--- src/rtl/pc_pipe_shift_if.sv ---
// Bundle of the PC delay pipeline's data, control and observation signals.
// The slave modport is the pipeline side; the master modport is the fetch/debug side.
interface pc_pipe_shift_if #(
    parameter int XLEN  = 32,
    parameter int DEPTH = 4,
    parameter int TAPW  = (DEPTH > 1) ? $clog2(DEPTH) : 1,
    parameter int CNTW  = $clog2(DEPTH + 1)
);
    logic [XLEN-1:0] pc_in;
    logic [XLEN-1:0] target_in;
    logic            compressed_in;
    logic            valid_in;
    logic            stall;
    logic            flush;
    logic [TAPW-1:0] tap_sel;
    logic [XLEN-1:0] pc_out;
    logic [XLEN-1:0] target_out;
    logic [XLEN-1:0] pc_next_out;
    logic            valid_out;
    logic [XLEN-1:0] tap_pc;
    logic            tap_valid;
    logic [CNTW-1:0] occupancy;
    logic            frozen;

    modport master (
        output pc_in, target_in, compressed_in, valid_in, stall, flush, tap_sel,
        input  pc_out, target_out, pc_next_out, valid_out, tap_pc, tap_valid,
               occupancy, frozen
    );

    modport slave (
        input  pc_in, target_in, compressed_in, valid_in, stall, flush, tap_sel,
        output pc_out, target_out, pc_next_out, valid_out, tap_pc, tap_valid,
               occupancy, frozen
    );
endinterface

--- src/rtl/pc_pipe_shift.sv ---
// PC / branch-target delay line from fetch to execute with stall, post-stall
// hold extension, flush, fall-through PC and a random-access debug tap.
module pc_pipe_shift #(
    parameter int XLEN      = 32,
    parameter int DEPTH     = 4,
    parameter int STALL_EXT = 1,
    parameter int TAPW      = (DEPTH > 1) ? $clog2(DEPTH) : 1,
    parameter int CNTW      = $clog2(DEPTH + 1)
) (
    input  logic           clk,
    input  logic           reset,
    pc_pipe_shift_if.slave bus
);
    logic [XLEN-1:0]  r_pc  [DEPTH];
    logic [XLEN-1:0]  r_tar [DEPTH];
    logic [DEPTH-1:0] r_c;
    logic [DEPTH-1:0] r_v;
    logic [3:0]       r_ext_cnt;

    logic             w_freeze;
    logic [CNTW-1:0]  w_occ;
    logic [XLEN-1:0]  w_tap_pc;
    logic             w_tap_v;

    assign w_freeze = bus.stall | (r_ext_cnt != 4'd0);

    always_ff @(posedge clk or negedge reset) begin
        if (!reset) begin
            for (int i = 0; i < DEPTH; i++) begin
                r_pc[i]  <= '0;
                r_tar[i] <= '0;
            end
            r_c       <= '0;
            r_v       <= '0;
            r_ext_cnt <= '0;
        end else begin
            // Flush only kills valids; stale data stays put until the next advance.
            if (bus.flush) begin
                r_v <= '0;
            end else if (!w_freeze) begin
                r_pc[0]  <= bus.pc_in;
                r_tar[0] <= bus.target_in;
                r_c[0]   <= bus.compressed_in;
                r_v[0]   <= bus.valid_in;
                for (int i = 1; i < DEPTH; i++) begin
                    r_pc[i]  <= r_pc[i-1];
                    r_tar[i] <= r_tar[i-1];
                    r_c[i]   <= r_c[i-1];
                    r_v[i]   <= r_v[i-1];
                end
            end

            // Stall reloads the extension even when it coincides with a flush.
            if (bus.stall) begin
                r_ext_cnt <= 4'(STALL_EXT);
            end else if (bus.flush) begin
                r_ext_cnt <= 4'd0;
            end else if (r_ext_cnt != 4'd0) begin
                r_ext_cnt <= r_ext_cnt - 4'd1;
            end
        end
    end

    always_comb begin
        w_occ = '0;
        for (int i = 0; i < DEPTH; i++) begin
            w_occ = w_occ + CNTW'(r_v[i]);
        end
    end

    always_comb begin
        w_tap_pc = '0;
        w_tap_v  = 1'b0;
        if (int'(bus.tap_sel) < DEPTH) begin
            w_tap_pc = r_pc[bus.tap_sel];
            w_tap_v  = r_v[bus.tap_sel];
        end
    end

    assign bus.pc_out      = r_pc[DEPTH-1];
    assign bus.target_out  = r_tar[DEPTH-1];
    assign bus.pc_next_out = r_pc[DEPTH-1] + (r_c[DEPTH-1] ? XLEN'(2) : XLEN'(4));
    assign bus.valid_out   = r_v[DEPTH-1];
    assign bus.tap_pc      = w_tap_pc;
    assign bus.tap_valid   = w_tap_v;
    assign bus.occupancy   = w_occ;
    assign bus.frozen      = w_freeze;
endmodule

--- src/flat_wrapper.sv ---
// flat-port wrapper written by rule: the top's interface ports become plain ports
module pc_pipe_shift_flat 
#(
    parameter int XLEN      = 32,
    parameter int DEPTH     = 4,
    parameter int STALL_EXT = 1,
    parameter int TAPW      = (DEPTH > 1) ? $clog2(DEPTH) : 1,
    parameter int CNTW      = $clog2(DEPTH + 1)
)
  (clk, reset, bus_pc_in, bus_target_in, bus_compressed_in, bus_valid_in, bus_stall, bus_flush, bus_tap_sel, bus_pc_out, bus_target_out, bus_pc_next_out, bus_valid_out, bus_tap_pc, bus_tap_valid, bus_occupancy, bus_frozen);
  pc_pipe_shift_if #(.XLEN(XLEN), .DEPTH(DEPTH), .TAPW(TAPW), .CNTW(CNTW)) bus_i ();
  input  logic clk;
  input  logic reset;
  input wire logic [$bits(bus_i.pc_in)-1:0] bus_pc_in;
  input wire logic [$bits(bus_i.target_in)-1:0] bus_target_in;
  input wire logic [$bits(bus_i.compressed_in)-1:0] bus_compressed_in;
  input wire logic [$bits(bus_i.valid_in)-1:0] bus_valid_in;
  input wire logic [$bits(bus_i.stall)-1:0] bus_stall;
  input wire logic [$bits(bus_i.flush)-1:0] bus_flush;
  input wire logic [$bits(bus_i.tap_sel)-1:0] bus_tap_sel;
  output wire logic [$bits(bus_i.pc_out)-1:0] bus_pc_out;
  output wire logic [$bits(bus_i.target_out)-1:0] bus_target_out;
  output wire logic [$bits(bus_i.pc_next_out)-1:0] bus_pc_next_out;
  output wire logic [$bits(bus_i.valid_out)-1:0] bus_valid_out;
  output wire logic [$bits(bus_i.tap_pc)-1:0] bus_tap_pc;
  output wire logic [$bits(bus_i.tap_valid)-1:0] bus_tap_valid;
  output wire logic [$bits(bus_i.occupancy)-1:0] bus_occupancy;
  output wire logic [$bits(bus_i.frozen)-1:0] bus_frozen;
  assign bus_i.pc_in = bus_pc_in;
  assign bus_i.target_in = bus_target_in;
  assign bus_i.compressed_in = bus_compressed_in;
  assign bus_i.valid_in = bus_valid_in;
  assign bus_i.stall = bus_stall;
  assign bus_i.flush = bus_flush;
  assign bus_i.tap_sel = bus_tap_sel;
  assign bus_pc_out = bus_i.pc_out;
  assign bus_target_out = bus_i.target_out;
  assign bus_pc_next_out = bus_i.pc_next_out;
  assign bus_valid_out = bus_i.valid_out;
  assign bus_tap_pc = bus_i.tap_pc;
  assign bus_tap_valid = bus_i.tap_valid;
  assign bus_occupancy = bus_i.occupancy;
  assign bus_frozen = bus_i.frozen;
  pc_pipe_shift #(.XLEN(XLEN), .DEPTH(DEPTH), .STALL_EXT(STALL_EXT), .TAPW(TAPW), .CNTW(CNTW)) u_core (.clk(clk), .reset(reset), .bus(bus_i));
endmodule
--- config.mk ---
export PLATFORM = ihp-sg13g2
export DESIGN_NAME = pc_pipe_shift_flat
export DESIGN_NICKNAME = d
export VERILOG_FILES = /design/src/rtl/pc_pipe_shift_if.sv /design/src/rtl/pc_pipe_shift.sv /design/src/flat_wrapper.sv
export SDC_FILE = /design/constraint.sdc
export NUM_CORES = 1
export LEC_CHECK = 0
export BUFFER_PORTS_ARGS = -buffer_cell sg13g2_buf_2
export CAP_MARGIN = 25
export CORE_ASPECT_RATIO = 1.25
export CORE_MARGIN = 30
export CORE_UTILIZATION = 50
export DETAILED_ROUTE_END_ITERATION = 16
export GPL_TIMING_DRIVEN = 0
export HOLD_SLACK_MARGIN = 0.12
export PLACE_DENSITY = 0.75
export SLEW_MARGIN = 20
export SYNTH_ARGS = -nofsm -noshare
export SYNTH_HDL_FRONTEND = slang
export SYNTH_SLANG_ARGS = --single-unit
--- constraint.sdc ---
create_clock -name clk -period 3.2 [get_ports clk]
set_clock_uncertainty 0.2 [all_clocks]
set_input_delay 0.32 -clock clk [delete_from_list [all_inputs] [get_ports clk]]
set_output_delay 0.32 -clock clk [all_outputs]
set_load 0.01 [all_outputs]
--- ihp-sg13g2_excerpts/config.mk ---
# Some lines of ihp-sg13g2/config.mk
# The design's config.mk overrides what is set with ?=.
export DONT_USE_CELLS += \
sg13g2_lgcp_1 \
sg13g2_sighold \
sg13g2_slgcp_1 \
sg13g2_dfrbp_2
export IO_PLACER_V ?= Metal2
export IO_PLACER_H ?= Metal3
export MIN_ROUTING_LAYER    ?= Metal2
export MAX_ROUTING_LAYER    ?= Metal5
--- ihp-sg13g2_excerpts/tech.lef ---
# Some lines of ihp-sg13g2/lef/sg13g2_tech.lef
LAYER Metal2
  TYPE ROUTING ;
  DIRECTION VERTICAL ;
  PITCH 0.48 ;
  WIDTH 0.20 ;
END Metal2
LAYER Metal3
  TYPE ROUTING ;
  DIRECTION HORIZONTAL ;
  PITCH 0.42 ;
  WIDTH 0.20 ;
END Metal3
LAYER Metal4
  TYPE ROUTING ;
  DIRECTION VERTICAL ;
  PITCH 0.48 ;
  WIDTH 0.20 ;
END Metal4
LAYER Metal5
  TYPE ROUTING ;
  DIRECTION HORIZONTAL ;
  PITCH 0.42 ;
  WIDTH 0.20 ;
END Metal5
# Some lines of ihp-sg13g2/lef/sg13g2_stdcell.lef
SITE CoreSite
  CLASS CORE ;
  SIZE 0.48 BY 3.78 ;
END CoreSite
--- ihp-sg13g2_excerpts/setRC.tcl ---
# Some lines of ihp-sg13g2/setRC.tcl
# Resistance in kohm and capacitance in pF, per um of wire. Final timing uses extracted values instead.
set_layer_rc -layer Metal2 -resistance 2.53519E-03 -capacitance 1.69121E-04
set_layer_rc -layer Metal3 -resistance 1.54329E-03 -capacitance 1.82832E-04
set_layer_rc -layer Metal4 -resistance 6.31424E-04 -capacitance 1.66454E-04
set_layer_rc -layer Metal5 -resistance 6.84051E-04 -capacitance 8.57431E-05
set_wire_rc -signal -resistance 2.07259E-03 -capacitance 1.73072E-04
set_wire_rc -clock -resistance 2.48603E-03 -capacitance 1.44812E-04
--- ihp-sg13g2_excerpts/cells.lib ---
/* An excerpt, not the whole library; the values are those that the flow read. Cells: for some kinds
   of gate, the type with the most total area after synthesis of run 1. It also covers part of the
   worst setup path after synthesis of run 1. Some of that path's arcs have their delay table, in
   full. Where several tables fit an arc's edges, the slowest sets its delay; tables that set no
   delay on this path are left out. Everything else is left out. */
/* ihp-sg13g2/lib/sg13g2_stdcell_typ_1p20V_25C.lib */
library (sg13g2_stdcell_typ_1p20V_25C) {
  delay_model : table_lookup;
  capacitive_load_unit (1,pf);
  leakage_power_unit : "1pW";
  time_unit : "1ns";
  voltage_unit : "1V";
  nom_temperature : 25;
  nom_voltage : 1.2;
  operating_conditions (sg13g2_stdcell_typ_1p20V_25C) {
    process : 1;
    temperature : 25;
    voltage : 1.2;
  }
  lu_table_template (TIMING_DELAY_7x7ds1) {
    variable_1 : input_net_transition;
    variable_2 : total_output_net_capacitance;
  }
  cell (sg13g2_buf_1) {
    area : 7.2576;
    cell_leakage_power : 110.317;
    pin (X) {
      direction : "output";
      function : "A";
      max_capacitance : 0.3;
    }
    pin (A) {
      direction : "input";
      capacitance : 0.00226339;
    }
  }
  cell (sg13g2_dfrbpq_1) {
    area : 48.9888;
    cell_leakage_power : 510.516;
    pin (Q) {
      direction : "output";
      function : "IQ";
      max_capacitance : 0.3;
    }
    pin (CLK) {
      direction : "input";
      capacitance : 0.00276968;
    }
    pin (D) {
      direction : "input";
      capacitance : 0.00141962;
    }
    pin (RESET_B) {
      direction : "input";
      capacitance : 0.00508666;
    }
    ff (IQ,IQN) {
      clear : "RESET_B'";
      clocked_on : "CLK";
      next_state : "D";
    }
  }
  cell (sg13g2_mux2_1) {
    area : 18.144;
    cell_leakage_power : 246.339;
    pin (X) {
      direction : "output";
      function : "(!S*A0)+(S*A1)";
      max_capacitance : 0.3;
    }
    pin (A0) {
      direction : "input";
      capacitance : 0.00278055;
    }
    pin (A1) {
      direction : "input";
      capacitance : 0.00288461;
    }
    pin (S) {
      direction : "input";
      capacitance : 0.00505031;
    }
  }
  cell (sg13g2_nand4_1) {
    area : 10.8864;
    cell_leakage_power : 91.5718;
    pin (Y) {
      direction : "output";
      function : "!(A*B*C*D)";
      max_capacitance : 0.3;
      timing () {
        related_pin : "A";
        timing_sense : negative_unate;
        timing_type : combinational;
        cell_fall (TIMING_DELAY_7x7ds1) {
          index_1 ("0.0186, 0.0966, 0.174, 0.3294, 0.6408, 1.263, 2.5074");
          index_2 ("0.001, 0.0234, 0.039, 0.0648, 0.108, 0.18, 0.3");
          values ( \
            "0.0571422, 0.23621, 0.358715, 0.560983, 0.899797, 1.46363, 2.40448", \
            "0.0832838, 0.269501, 0.392465, 0.595222, 0.934148, 1.49842, 2.43911", \
            "0.101703, 0.302745, 0.426483, 0.629321, 0.968394, 1.53301, 2.47339", \
            "0.128065, 0.362824, 0.492718, 0.69756, 1.03638, 1.60097, 2.54196", \
            "0.166688, 0.458366, 0.607765, 0.829731, 1.17673, 1.74079, 2.68016", \
            "0.222943, 0.598115, 0.783269, 1.04512, 1.43144, 2.02012, 2.9652", \
            "0.306275, 0.798252, 1.03454, 1.36326, 1.83016, 2.50546, 3.51282" \
          );
        }
      }
    }
    pin (A) {
      direction : "input";
      capacitance : 0.00287103;
    }
    pin (B) {
      direction : "input";
      capacitance : 0.00301034;
    }
    pin (C) {
      direction : "input";
      capacitance : 0.00302907;
    }
    pin (D) {
      direction : "input";
      capacitance : 0.00299934;
    }
  }
  cell (sg13g2_xnor2_1) {
    area : 14.5152;
    cell_leakage_power : 194.767;
    pin (Y) {
      direction : "output";
      function : "!(A^B)";
      max_capacitance : 0.3;
      timing () {
        related_pin : "B";
        timing_sense : positive_unate;
        timing_type : combinational;
        when : "A";
        cell_fall (TIMING_DELAY_7x7ds1) {
          index_1 ("0.0186, 0.0966, 0.174, 0.3294, 0.6408, 1.263, 2.5074");
          index_2 ("0.001, 0.0234, 0.039, 0.0648, 0.108, 0.18, 0.3");
          values ( \
            "0.0719399, 0.16319, 0.226812, 0.332832, 0.510714, 0.807499, 1.30246", \
            "0.103958, 0.197621, 0.261463, 0.36738, 0.544958, 0.841922, 1.3369", \
            "0.124748, 0.219568, 0.283388, 0.389361, 0.566959, 0.863857, 1.35867", \
            "0.154555, 0.252014, 0.315671, 0.421833, 0.598694, 0.895938, 1.39053", \
            "0.19492, 0.296388, 0.360298, 0.466335, 0.643191, 0.939194, 1.43381", \
            "0.244924, 0.354675, 0.419307, 0.524735, 0.701758, 0.997893, 1.49123", \
            "0.304219, 0.432399, 0.497355, 0.60497, 0.782212, 1.07803, 1.5721" \
          );
        }
      }
    }
    pin (A) {
      direction : "input";
      capacitance : 0.00562179;
    }
    pin (B) {
      direction : "input";
      capacitance : 0.00508831;
    }
  }
}
The excerpt's cells in the synthesized netlist of run 1 --
Cells by type:
- dfrbpq_1 | count 268, area of all instances 13129.0 um^2
- mux2_1 | count 260, area of all instances 4717.4 um^2
- buf_1 | count 82, area of all instances 595.1 um^2
- xnor2_1 | count 30, area of all instances 435.5 um^2
- nand4_1 | count 16, area of all instances 174.2 um^2
- other types (22) | count 158, area of all instances 2879.5 um^2
- all cells | count 814, area of all instances 21930.7 um^2

Slew, load and delay along the worst setup path after synthesis of run 1 --
No wires, ideal clock.
Start of the path: kind register -> output, clock arrival at the launching flip-flop 0.0000 ns
Arc by arc:
- dfrbpq_1 | arc CLK -> Q, transitions rise -> rise, input slew 0.0000 ns, load capacitance 0.0110 pF, arc delay 0.1764 ns, arrival at the output 0.1764 ns
- buf_8 | arc A -> X, transitions rise -> rise, input slew 0.0555 ns, load capacitance 0.0196 pF, arc delay 0.0811 ns, arrival at the output 0.2575 ns
- and4_1 | arc B -> X, transitions rise -> rise, input slew 0.0250 ns, load capacitance 0.0027 pF, arc delay 0.1362 ns, arrival at the output 0.3937 ns
- buf_2 | arc A -> X, transitions rise -> rise, input slew 0.0382 ns, load capacitance 0.0148 pF, arc delay 0.0867 ns, arrival at the output 0.4804 ns
- and4_1 | arc C -> X, transitions rise -> rise, input slew 0.0425 ns, load capacitance 0.0087 pF, arc delay 0.1730 ns, arrival at the output 0.6534 ns
- buf_8 | arc A -> X, transitions rise -> rise, input slew 0.0611 ns, load capacitance 0.0267 pF, arc delay 0.0866 ns, arrival at the output 0.7400 ns
- buf_8 | arc A -> X, transitions rise -> rise, input slew 0.0287 ns, load capacitance 0.0293 pF, arc delay 0.0719 ns, arrival at the output 0.8119 ns
- nand4_1 | arc A -> Y, transitions rise -> fall, input slew 0.0285 ns, load capacitance 0.0051 pF, arc delay 0.0931 ns, arrival at the output 0.9050 ns
- xnor2_1 | arc B -> Y, transitions fall -> fall, input slew 0.1013 ns, load capacitance 0.0100 pF, arc delay 0.1429 ns, arrival at the output 1.0479 ns
End of the path: arrival 1.0479 ns, data required time 2.6800 ns, slack 1.6321 ns

==> impl_metrics.csv, run 1 <==
group,metric,value,unit
run_status,status,"finished, final reports clean",
worst_setup_path,r2r_end,"u_core.r_tar[101]",
hold_path,min_from,"u_core.r_tar[60]",
yosys,ys_warn_count,1,
worst_setup_path,path_max_fanout,8,
sta,drv_slew,0,
layout,insertedDiodeCount,0,
sta,grt_setup_unrepaired,"false",
yosys,netlist_instances,814,
worst_setup_path,r2r_cells,10,
sta,tightest_slew,457,ps
grt,overflow,0,
yosys,synth_top_area_share,59.9,%
grt,grt_usage,8.46,%
yosys,ys_top_cells_by_area,"dfrbpq_1 (60%), mux2_1 (22%), mux4_1 (5.7%)",
power_and_ir_drop,seq_power_share,53.1,%
sta,slew_headroom,81.8,%
sta,max_clock_freq,356,MHz
hold_path,hp-class,"flip-flop to flip-flop",
drt,post_drt_via_cell_ratio,6.04,
floorplan,num_tap_cells,0,
power_and_ir_drop,power.switching,0.00271,W
yosys,synth_cell_types,27,
clocking,cts.sinks,268,
floorplan,initial_core_util,50.9,%
clocking,ctsResizeCount,0,
sta,finalHoldViolations,0,
sta,finalSetupViolCount,0,
drt,first_iter_violations,318,
placement,place_congestion,0.564,
drt,route.vias.total,7871,
worst_setup_path,path_delay_family,"buffers and inverters",
drt,first_pass_iters,4,
power_and_ir_drop,leakage,1190,nW
layout,layout-drive-gt1-share,22.8,%
clocking,cts_setup_buffers,0,
worst_setup_path,crit_path_top_delay_cell,"dlygate4sd3_1",
worst_setup_path,max_stage_delay,390,ps
power_and_ir_drop,p_per_area,450,mW/mm^2
drt,metal2_length,26.1,mm
power_and_ir_drop,p_clk_share,23.3,%
sta,layout_setup_ws,394,ps
worst_setup_path,cp-end-kind,"flip-flop",
worst_setup_path,path_cells,"dlygate4sd3_1 > buf_2 > nor4_2 > nor2b_1 > buf_8 > buf_16 > buf_1 > buf_8 > buf_1 > mux2_1 > dlygate4sd3_1",
worst_setup_path,path_class,"input port to flip-flop",
floorplan,ioPinCount,206,
clocking,clk_path_buf_depth,3,
placement,dp_hpwl,34.4,mm
yosys,postSynthAreaPerCell,26.9,sq um
clocking,cts.clk_slew.worst_paths,30,ps
worst_setup_path,r2r_start,"u_core.r_ext_cnt[0]",
layout,fin_nets,1371,
worst_setup_path,crit_arrival,2780,ps
run,cap_violations,0,
yosys,syn_area,0.0219,sq mm
drt,wire_per_inst,36.4,um
clocking,cts_buffers,43,
worst_setup_path,critical_path_buf_inv_count,8,
floorplan,core,0.0431,sq mm
layout,final_util,67.2,%
floorplan,fp.dieW,247,um
clocking,cts_tree,"done",
power_and_ir_drop,irDropWorstVdd,5.59,mV
worst_setup_path,rrSetupSlack,590,ps
clocking,htree_levels,3,
power_and_ir_drop,intPower,0.0103,W
yosys,yosysSeqAreaShare,59.9,%
placement,io_buffers,202,
sta,timing.final.crit_share,87.7,%
clocking,cts_root_buf,"buf_8",
drt,antenna_left,0,
drt,metal4_length,570,um
hold_path,hold_end,"u_core.bus.target_out[28]",
yosys,synth_fp_nets,886,
grt,grt_pass1_wl,69.6,mm
grt,antenna_found_initial,0,
drt,routed_wl,47.5,mm
yosys,synth-seq-cells,268,
floorplan,die_y,294,um
yosys,synth_area_leader_cell,"dfrbpq_1",
grt,first_global_vias,8774,
floorplan,die_area,0.0727,sq mm
power_and_ir_drop,p_sw_share,20.9,%
clocking,ctsHoldBuffers,153,
power_and_ir_drop,combPwrFrac,23.6,%
drt,wl_metal3,20.7,mm
worst_setup_path,cp-start-kind,"input port",
hold_path,holdPathStages,1,
sta,drv_fanout,0,
floorplan,rows,61,
placement,pre_cts_ws,838,ps
drt,drcViolationCount,0,
layout,syn2layout_area_growth,31.9,%
worst_setup_path,required,3170,ps
sta,min_period,2810,ps
clocking,clk_latency,300,ps
grt,grt_max_degree,11,
==> layout by cell type, fill, tap and decap left out <==
cell | Yosys | routed
a21o_1 | 1 | 1
xnor2_1 | 30 | 30
nand4_1 | 16 | 16
nor4_2 | 3 | 3
dlygate4sd3_1 | 0 | 153
nand2_1 | 13 | 13
mux2_1 | 260 | 260
inv_4 | 0 | 1
a21oi_1 | 7 | 7
inv_1 | 7 | 7
dfrbpq_1 | 268 | 268
buf_1 | 82 | 167
nand2b_1 | 5 | 5
and4_1 | 3 | 3
nand3b_1 | 1 | 1
buf_16 | 2 | 42
buf_4 | 6 | 6
and2_1 | 5 | 5
xor2_1 | 4 | 4
nor2_1 | 12 | 12
buf_2 | 8 | 210
nor2b_1 | 2 | 2
o21ai_1 | 1 | 1
buf_8 | 25 | 34
nor3_2 | 1 | 1
or2_1 | 3 | 3
nor3_1 | 4 | 4
nand3_1 | 12 | 12
mux4_1 | 33 | 33
==> power by group through the flow <==
| stage | clock [W] | combinational (W) | sequential [W] |
|---|---|---|---|
| floorplan | 0 | 0.00154 | 0.00672 |
| global placement | 0 | 0.00244 | 0.00695 |
| detailed placement | 0 | 0.00252 | 0.00694 |
| CTS | 0.00304 | 0.00309 | 0.00689 |
| global route | 0.00316 | 0.00331 | 0.00702 |
| finish | 0.00303 | 0.00307 | 0.00690 |
==> layout make-up <==
cell class                 instances  area [sq um]
fill                            1759         14100
buffer                           123          1440
clock buffer                      49          2030
inverter                           7          38.1
timing repair buffer             440          4950
clock inverter                     1          10.9
sequential                       268         13100
multi-input combinational        416          7330
==> per-layer routing <==
| layer | vias to the layer above | GRT usage, % | part of all wire [%] |
|---|---|---|---|
| Metal1 | 4074 | - | - |
| Metal2 | 3723 | 21.4 | 55 |
| Metal3 | 72 | 13.3 | 44 |
| Metal4 | 2 | 0.0240 | 1.2 |
| Metal5 | - | 0 | 0.078 |
==> Yosys cell counts <==
| cell | n |
|---|---|
| a21o_1 | 1 |
| a21oi_1 | 7 |
| and2_1 | 5 |
| and4_1 | 3 |
| buf_1 | 82 |
| buf_16 | 2 |
| buf_2 | 8 |
| buf_4 | 6 |
| buf_8 | 25 |
| dfrbpq_1 | 268 |
| inv_1 | 7 |
| mux2_1 | 260 |
| mux4_1 | 33 |
| nand2_1 | 13 |
| nand2b_1 | 5 |
| nand3_1 | 12 |
| nand3b_1 | 1 |
| nand4_1 | 16 |
| nor2_1 | 12 |
| nor2b_1 | 2 |
| nor3_1 | 4 |
| nor3_2 | 1 |
| nor4_2 | 3 |
| o21ai_1 | 1 |
| or2_1 | 3 |
| xnor2_1 | 30 |
| xor2_1 | 4 |
==> worst max path at each step <==
stage                    startpoint                    end  slack (ps)  cells past startpoint
2_1_floorplan  u_core.bus.pc_out[8]    bus_pc_next_out[29]        1630                      8
3_3_place_gp                  reset  u_core.bus.pc_out[13]        -860                      1
3_5_place_dp              bus_stall  u_core.bus.pc_out[29]         840                      9
4_1_cts                   bus_stall       u_core.r_tar[98]         400                     11
5_1_grt                   bus_stall      u_core.r_tar[101]         270                     11
6_report                  bus_stall      u_core.r_tar[101]         390                     11
==> state kept, by name, indices dropped and copies added, names as in the netlist <==
register               cells
u_core.bus.pc_out         32
u_core.r_ext_cnt           4
u_core.r_c                 4
u_core.r_pc               96
u_core.r_v                 4
u_core.bus.target_out     32
u_core.r_tar              96
==> logic make-up (layout without fill, tap and decap cells) <==
logic type | Yosys count | after routing | share of synthesized area, %
mux | 293 | 293 | 27.2
flops | 268 | 268 | 59.9
buf+inv | 130 | 620 | 6.72
simple gates | 80 | 80 | 3.53
xor+xnor | 34 | 34 | 2.25
compound gates | 9 | 9 | 0.389
==> through the flow <==
stage | instances | hold slack, ps | TNS (ps) | instance area, sq um | power, W
2_1_floorplan | 814 | 83.5 | 0 | 21900 | 0.00827
3_3_place_gp | 1016 | 95.3 | -185330 | 23800 | 0.00939
3_5_place_dp | 1100 | 104 | 0 | 24400 | 0.00946
4_1_cts | 1303 | 120 | 0 | 28900 | 0.0130
5_1_grt | 1304 | 125 | 0 | 28900 | 0.0135
6_report | 1304 | 115 | 0 | 28900 | 0.0130
Note: power is estimated with default switching activity, not from simulation.
==> inputs of run 2 (changes only) <==
MAX_ROUTING_LAYER = Metal4   (was default)
==> run 2 against run 1 <==
Clock power hardly changed. Final cell count stayed put. Utilization stayed put. Via count stayed put. Cell area stayed put. Fmax is 0.30% higher. Global-route usage is 3.3 points higher. Die area stayed put.
==> impl_metrics.csv, run 2 (synthesized netlist as in run 1, its figures left out) <==
group,metric,value,unit
run_status,status,"finished, final reports clean",
drt,wire_per_inst,36.4,um
layout,fin_nets,1371,
layout,layout_common_cells,"dfrbpq_1 (268), mux2_1 (260), buf_2 (210)",
drt,top_layer,"Metal4",
sta,slew_headroom,81.7,%
drt,post_drt_via_cell_ratio,6.04,
sta,finalSetupViolCount,0,
worst_setup_path,r2r_start,"u_core.r_ext_cnt[0]",
worst_setup_path,crit_path_start,"bus_stall",
drt,drcViolationCount,0,
worst_setup_path,cp-start-kind,"input port",
floorplan,core,0.0431,sq mm
power_and_ir_drop,p_per_area,450,mW/mm^2
clocking,ctsHoldBuffers,153,
drt,first_iter_violations,322,
grt,grt_max_degree,11,
power_and_ir_drop,p_clk_share,23.3,%
layout,syn2layout_area_growth,31.9,%
layout,reg_top3,"u_core.r_pc (96), u_core.r_tar (96)",
drt,route.vias.total,7871,
clocking,clk_latency,300,ps
power_and_ir_drop,leakage,1190,nW
floorplan,initial_core_util,50.9,%
clocking,ctsResizeCount,0,
floorplan,ioPinCount,206,
floorplan,fp.dieW,247,um
drt,metal4_length,648,um
layout,multi_input_comb_area,0.00733,sq mm
layout,n_fill_cell,1759,
worst_setup_path,path_class,"input port to flip-flop",
floorplan,die_y,294,um
layout,layoutNonFillerInstCount,1304,
worst_setup_path,r2r_cells,10,
layout,layout-drive-gt1-share,22.8,%
grt,antenna_found_initial,0,
sta,finalHoldViolations,0,
clocking,cts.clk_slew.worst_paths,30,ps
placement,dp_hpwl,34.4,mm
layout,insertedDiodeCount,0,
sta,timing.final.crit_share,87.4,%
drt,first_pass_iters,5,
grt,overflow,0,
placement,place_congestion,0.705,
drt,metal2_length,26.0,mm
power_and_ir_drop,intPower,0.0103,W
grt,first_global_vias,8837,
power_and_ir_drop,irDropWorstVdd,5.57,mV
clocking,cts_setup_buffers,0,
layout,layout_commonest_cell,"dfrbpq_1",
floorplan,num_tap_cells,0,
worst_setup_path,path_max_fanout,8,
drt,routed_wl,47.4,mm
power_and_ir_drop,combPwrFrac,23.6,%
sta,grt_setup_unrepaired,"false",
run,cap_violations,0,
drt,wl_metal3,20.8,mm
placement,io_buffers,202,
sta,setup_tns,0,ps
sta,max_clock_freq,357,MHz
clocking,cts_root_buf,"buf_8",
worst_setup_path,max_stage_delay,380,ps
drt,antenna_left,0,
power_and_ir_drop,seq_power_share,53.1,%
power_and_ir_drop,p_sw_share,20.8,%
placement,placed_cells,1100,
floorplan,die_area,0.0727,sq mm
worst_setup_path,crit_arrival,2770,ps
worst_setup_path,crit_end,"u_core.r_tar[101]",
clocking,cts_tree,"done",
sta,whs,114,ps
floorplan,rows,61,
grt,grt_usage,11.7,%
hold_path,hp-class,"flip-flop to flip-flop",
grt,grt_pass1_wl,69.8,mm
sta,tightest_slew,458,ps
worst_setup_path,path_cells,"dlygate4sd3_1 > buf_2 > nor4_2 > nor2b_1 > buf_8 > buf_16 > buf_1 > buf_8 > buf_1 > mux2_1 > dlygate4sd3_1",
power_and_ir_drop,power.switching,0.00271,W
clocking,clk_path_buf_depth,3,
worst_setup_path,required,3180,ps
sta,min_period,2800,ps
worst_setup_path,crit_path_top_delay_cell,"dlygate4sd3_1",
worst_setup_path,cp-end-kind,"flip-flop",
clocking,cts.sinks,268,
layout,regArea,0.0131,sq mm
clocking,htree_levels,3,
worst_setup_path,rrSetupSlack,590,ps
clocking,cts_buffers,43,
sta,drv_slew,0,
sta,drv_fanout,0,
layout,final_util,67.2,%
worst_setup_path,r2r_end,"u_core.r_tar[101]",
==> run 2: cell counts in the layout (fill, tap and decap cells not counted) <==
No cell type changed its count.
==> run 2: worst min-delay path by stage <==
stage | slack (ps) | start | depth (start not counted) | endpoint
final | 110 | u_core.r_tar[60] | 1 | u_core.bus.target_out[28]
after global routing | 130 | u_core.r_tar[112] | 1 | u_core.r_tar[112]
after CTS | 120 | u_core.r_tar[84] | 1 | u_core.r_tar[52]
after detailed placement | 100 | u_core.r_ext_cnt[1] | 2 | u_core.r_ext_cnt[1]
after global placement | 100 | u_core.r_ext_cnt[1] | 2 | u_core.r_ext_cnt[1]
after floorplan | 80 | u_core.r_ext_cnt[1] | 2 | u_core.r_ext_cnt[1]
==> run 2: cell type report <==
type                            instances  share of cell area (%)
Inverter                                7                   0.132
Sequential cell                       268                    45.4
Clock buffer                           49                    7.01
Clock inverter                          1                  0.0376
Buffer                                123                    4.96
Multi-Input combinational cell        416                    25.3
Timing Repair Buffer                  440                    17.1
==> run 2: stage by stage <==
stage          instance area (sq um)  setup slack (ps)  total power [W]
6_report                       28900               402           0.0130
3_3_place_gp                   23800              -860          0.00939
3_5_place_dp                   24400               838          0.00946
5_1_grt                        28900               266           0.0135
4_1_cts                        28900               401           0.0130
2_1_floorplan                  21900              1630          0.00827
==> run 2: metal layers <==
| layer | vias to the layer above | global-route usage [%] |
|---|---|---|
| Metal5 | - | - |
| Metal4 | 0 | 0.0240 |
| Metal3 | 89 | 13.3 |
| Metal2 | 3709 | 21.3 |
| Metal1 | 4073 | - |
==> run 2: worst max-delay path, delay by kind of cell <==
family | cells | cell delay [ps]
buffers and inverters | 8 | 1880
muxes | 1 | 240
and+or+nand+nor | 2 | 320
==> run 2: power groups by stage <==
| stage | Combinational [W] | Sequential, W | Clock [W] |
|---|---|---|---|
| floorplan | 0.00154 | 0.00672 | 0 |
| global placement | 0.00244 | 0.00695 | 0 |
| detailed placement | 0.00252 | 0.00694 | 0 |
| CTS | 0.00309 | 0.00689 | 0.00304 |
| global route | 0.00331 | 0.00702 | 0.00316 |
| finish | 0.00307 | 0.00690 | 0.00303 |
==> inputs of run 3 (changes only) <==
CORE_MARGIN = default   (was 30)
PLACE_DENSITY = 0.82   (was 0.75)
==> run 3 against run 2 <==
Fmax increased by 2.4%. Sequential share of layout area increased by 1.1 points. Via count increased by 0.34%. Flip-flop and latch count unchanged. Final cell count decreased by 3.1%. First-iteration DRC count increased by 58%. Die area decreased by 18%. Critical path depth unchanged. Count of clock-buffer cells in the layout unchanged. Highest routed layer unchanged.
==> impl_metrics.csv, run 3 (synthesized netlist as in run 1, its figures left out) <==
group,metric,value,unit
worst_setup_path,rrSetupSlack,640,ps
drt,wire_per_inst,35.8,um
drt,first_iter_violations,509,
sta,timing.final.crit_share,85.4,%
layout,fin_nets,1330,
drt,drcViolationCount,0,
worst_setup_path,path_max_fanout,8,
power_and_ir_drop,p_clk_share,23.8,%
clocking,clk_path_buf_depth,3,
grt,grt_usage,13.6,%
clocking,ctsResizeCount,0,
hold_path,min_from,"u_core.r_tar[95]",
hold_path,hold_end,"u_core.r_tar[95]",
sta,whs,116,ps
sta,slew_headroom,82.0,%
hold_path,holdPathStages,1,
sta,drv_slew,0,
placement,io_buffers,202,
grt,grt_max_degree,9,
worst_setup_path,cp-end-kind,"flip-flop",
grt,antenna_found_initial,0,
sta,tightest_slew,452,ps
clocking,cts_root_buf,"buf_8",
clocking,cts_tree,"done",
clocking,cts.sinks,268,
power_and_ir_drop,p_per_area,452,mW/mm^2
clocking,clk_latency,310,ps
placement,dpl_cell_area,0.0244,sq mm
clocking,htree_levels,3,
drt,metal2_length,25.4,mm
floorplan,num_tap_cells,0,
floorplan,die_area,0.0598,sq mm
grt,overflow,0,
floorplan,rows,61,
drt,top_layer,"Metal4",
placement,place_congestion,0.633,
floorplan,die_y,269,um
layout,n_fill_cell,1751,
run_status,status,"finished, final reports clean",
floorplan,fp.dieW,222,um
power_and_ir_drop,intPower,0.0101,W
floorplan,ioPinCount,206,
clocking,cts_setup_buffers,0,
layout,syn2layout_area_growth,28.8,%
power_and_ir_drop,combPwrFrac,21.9,%
layout,final_area,0.0282,sq mm
hold_path,hp-class,"flip-flop to flip-flop",
grt,first_global_vias,8746,
power_and_ir_drop,irDropWorstVdd,7.62,mV
worst_setup_path,crit_arrival,2710,ps
layout,layout-drive-gt1-share,23.5,%
drt,wl_metal3,19.0,mm
sta,min_period,2730,ps
clocking,cts.clk_slew.worst_paths,30,ps
power_and_ir_drop,leakage,1220,nW
sta,grt_setup_unrepaired,"false",
power_and_ir_drop,p_sw_share,21.2,%
placement,dp_hpwl,31.4,mm
power_and_ir_drop,seq_power_share,54.3,%
power_and_ir_drop,power.switching,0.00270,W
worst_setup_path,required,3180,ps
drt,metal4_length,869,um
drt,route.vias.total,7898,
drt,routed_wl,45.2,mm
sta,finalHoldViolations,0,
sta,max_clock_freq,366,MHz
worst_setup_path,r2r_start,"u_core.r_ext_cnt[0]",
sta,finalSetupViolCount,0,
run,cap_violations,0,
drt,antenna_left,0,
drt,post_drt_via_cell_ratio,6.25,
worst_setup_path,cp-start-kind,"input port",
worst_setup_path,r2r_end,"u_core.r_tar[119]",
layout,layout_common_cells,"dfrbpq_1 (268), mux2_1 (260), buf_2 (210)",
layout,insertedDiodeCount,0,
layout,reg_top3,"u_core.r_pc (96), u_core.r_tar (96)",
floorplan,initial_core_util,50.9,%
grt,grt_pass1_wl,67.8,mm
drt,first_pass_iters,4,
sta,drv_fanout,0,
clocking,cts_buffers,43,
worst_setup_path,path_class,"input port to flip-flop",
floorplan,core,0.0431,sq mm
layout,layout_commonest_cell,"dfrbpq_1",
worst_setup_path,r2r_cells,10,
run 3: how the worst max path moves through the flow:
stage / start / to
2_1_floorplan: u_core.bus.pc_out[8] / bus_pc_next_out[29]
3_3_place_gp: reset / u_core.r_tar[108]
3_5_place_dp: bus_stall / u_core.bus.pc_out[6]
4_1_cts: bus_stall / u_core.r_tar[118]
5_1_grt: bus_stall / u_core.r_tar[111]
6_report: bus_stall / u_core.r_tar[119]
run 3: timing repair:
item | 4_1_cts | 5_1_grt
endpoints found under the setup margin | 0 | 0
endpoints found under the hold margin | 99 | 0
hold buffers | 112 | 0
run 3: worst max-delay path, cell delays in order:
cell           delay [ps]
dlygate4sd3_1         360
buf_2                  90
nor4_2                150
nor2b_1               180
buf_8                 140
buf_16                 80
buf_1                 350
buf_8                 190
buf_1                 230
mux2_1                220
dlygate4sd3_1         390
run 3: power by group through the flow:
stage          logic, W  clock network, W  registers (W)
2_1_floorplan   0.00154                 0        0.00672
3_3_place_gp    0.00237                 0        0.00694
3_5_place_dp    0.00246                 0        0.00695
4_1_cts         0.00278           0.00304        0.00691
5_1_grt         0.00301           0.00317        0.00705
6_report        0.00279           0.00304        0.00693
run 3: final cells by class:
type / instances / area, sq um / share of cell area, %
sequential: 268 / 13100 / 46.5
multi-input combinational: 416 / 7330 / 25.9
timing repair buffer: 399 / 4280 / 15.1
clock buffer: 49 / 2030 / 7.17
buffer: 123 / 1440 / 5.08
inverter: 7 / 38.1 / 0.135
clock inverter: 1 / 10.9 / 0.0385
run 3: through the flow:
step | setup WS (ps) | instances | total power [W] | utilization (%) | setup TNS (ps)
2_1_floorplan | 1630 | 814 | 0.00827 | - | 0
3_3_place_gp | -783 | 1016 | 0.00931 | 55.2 | -186120
3_5_place_dp | 903 | 1101 | 0.00941 | 56.6 | 0
4_1_cts | 509 | 1263 | 0.0127 | 65.6 | 0
5_1_grt | 356 | 1263 | 0.0132 | 65.6 | 0
6_report | 468 | 1263 | 0.0128 | 65.6 | 0
run 3: metal layers:
metal / GRT usage [%] / vias up
Metal5: - / -
Metal4: 0.0788 / 0
Metal1: - / 3983
Metal3: 14.7 / 153
Metal2: 25.7 / 3762
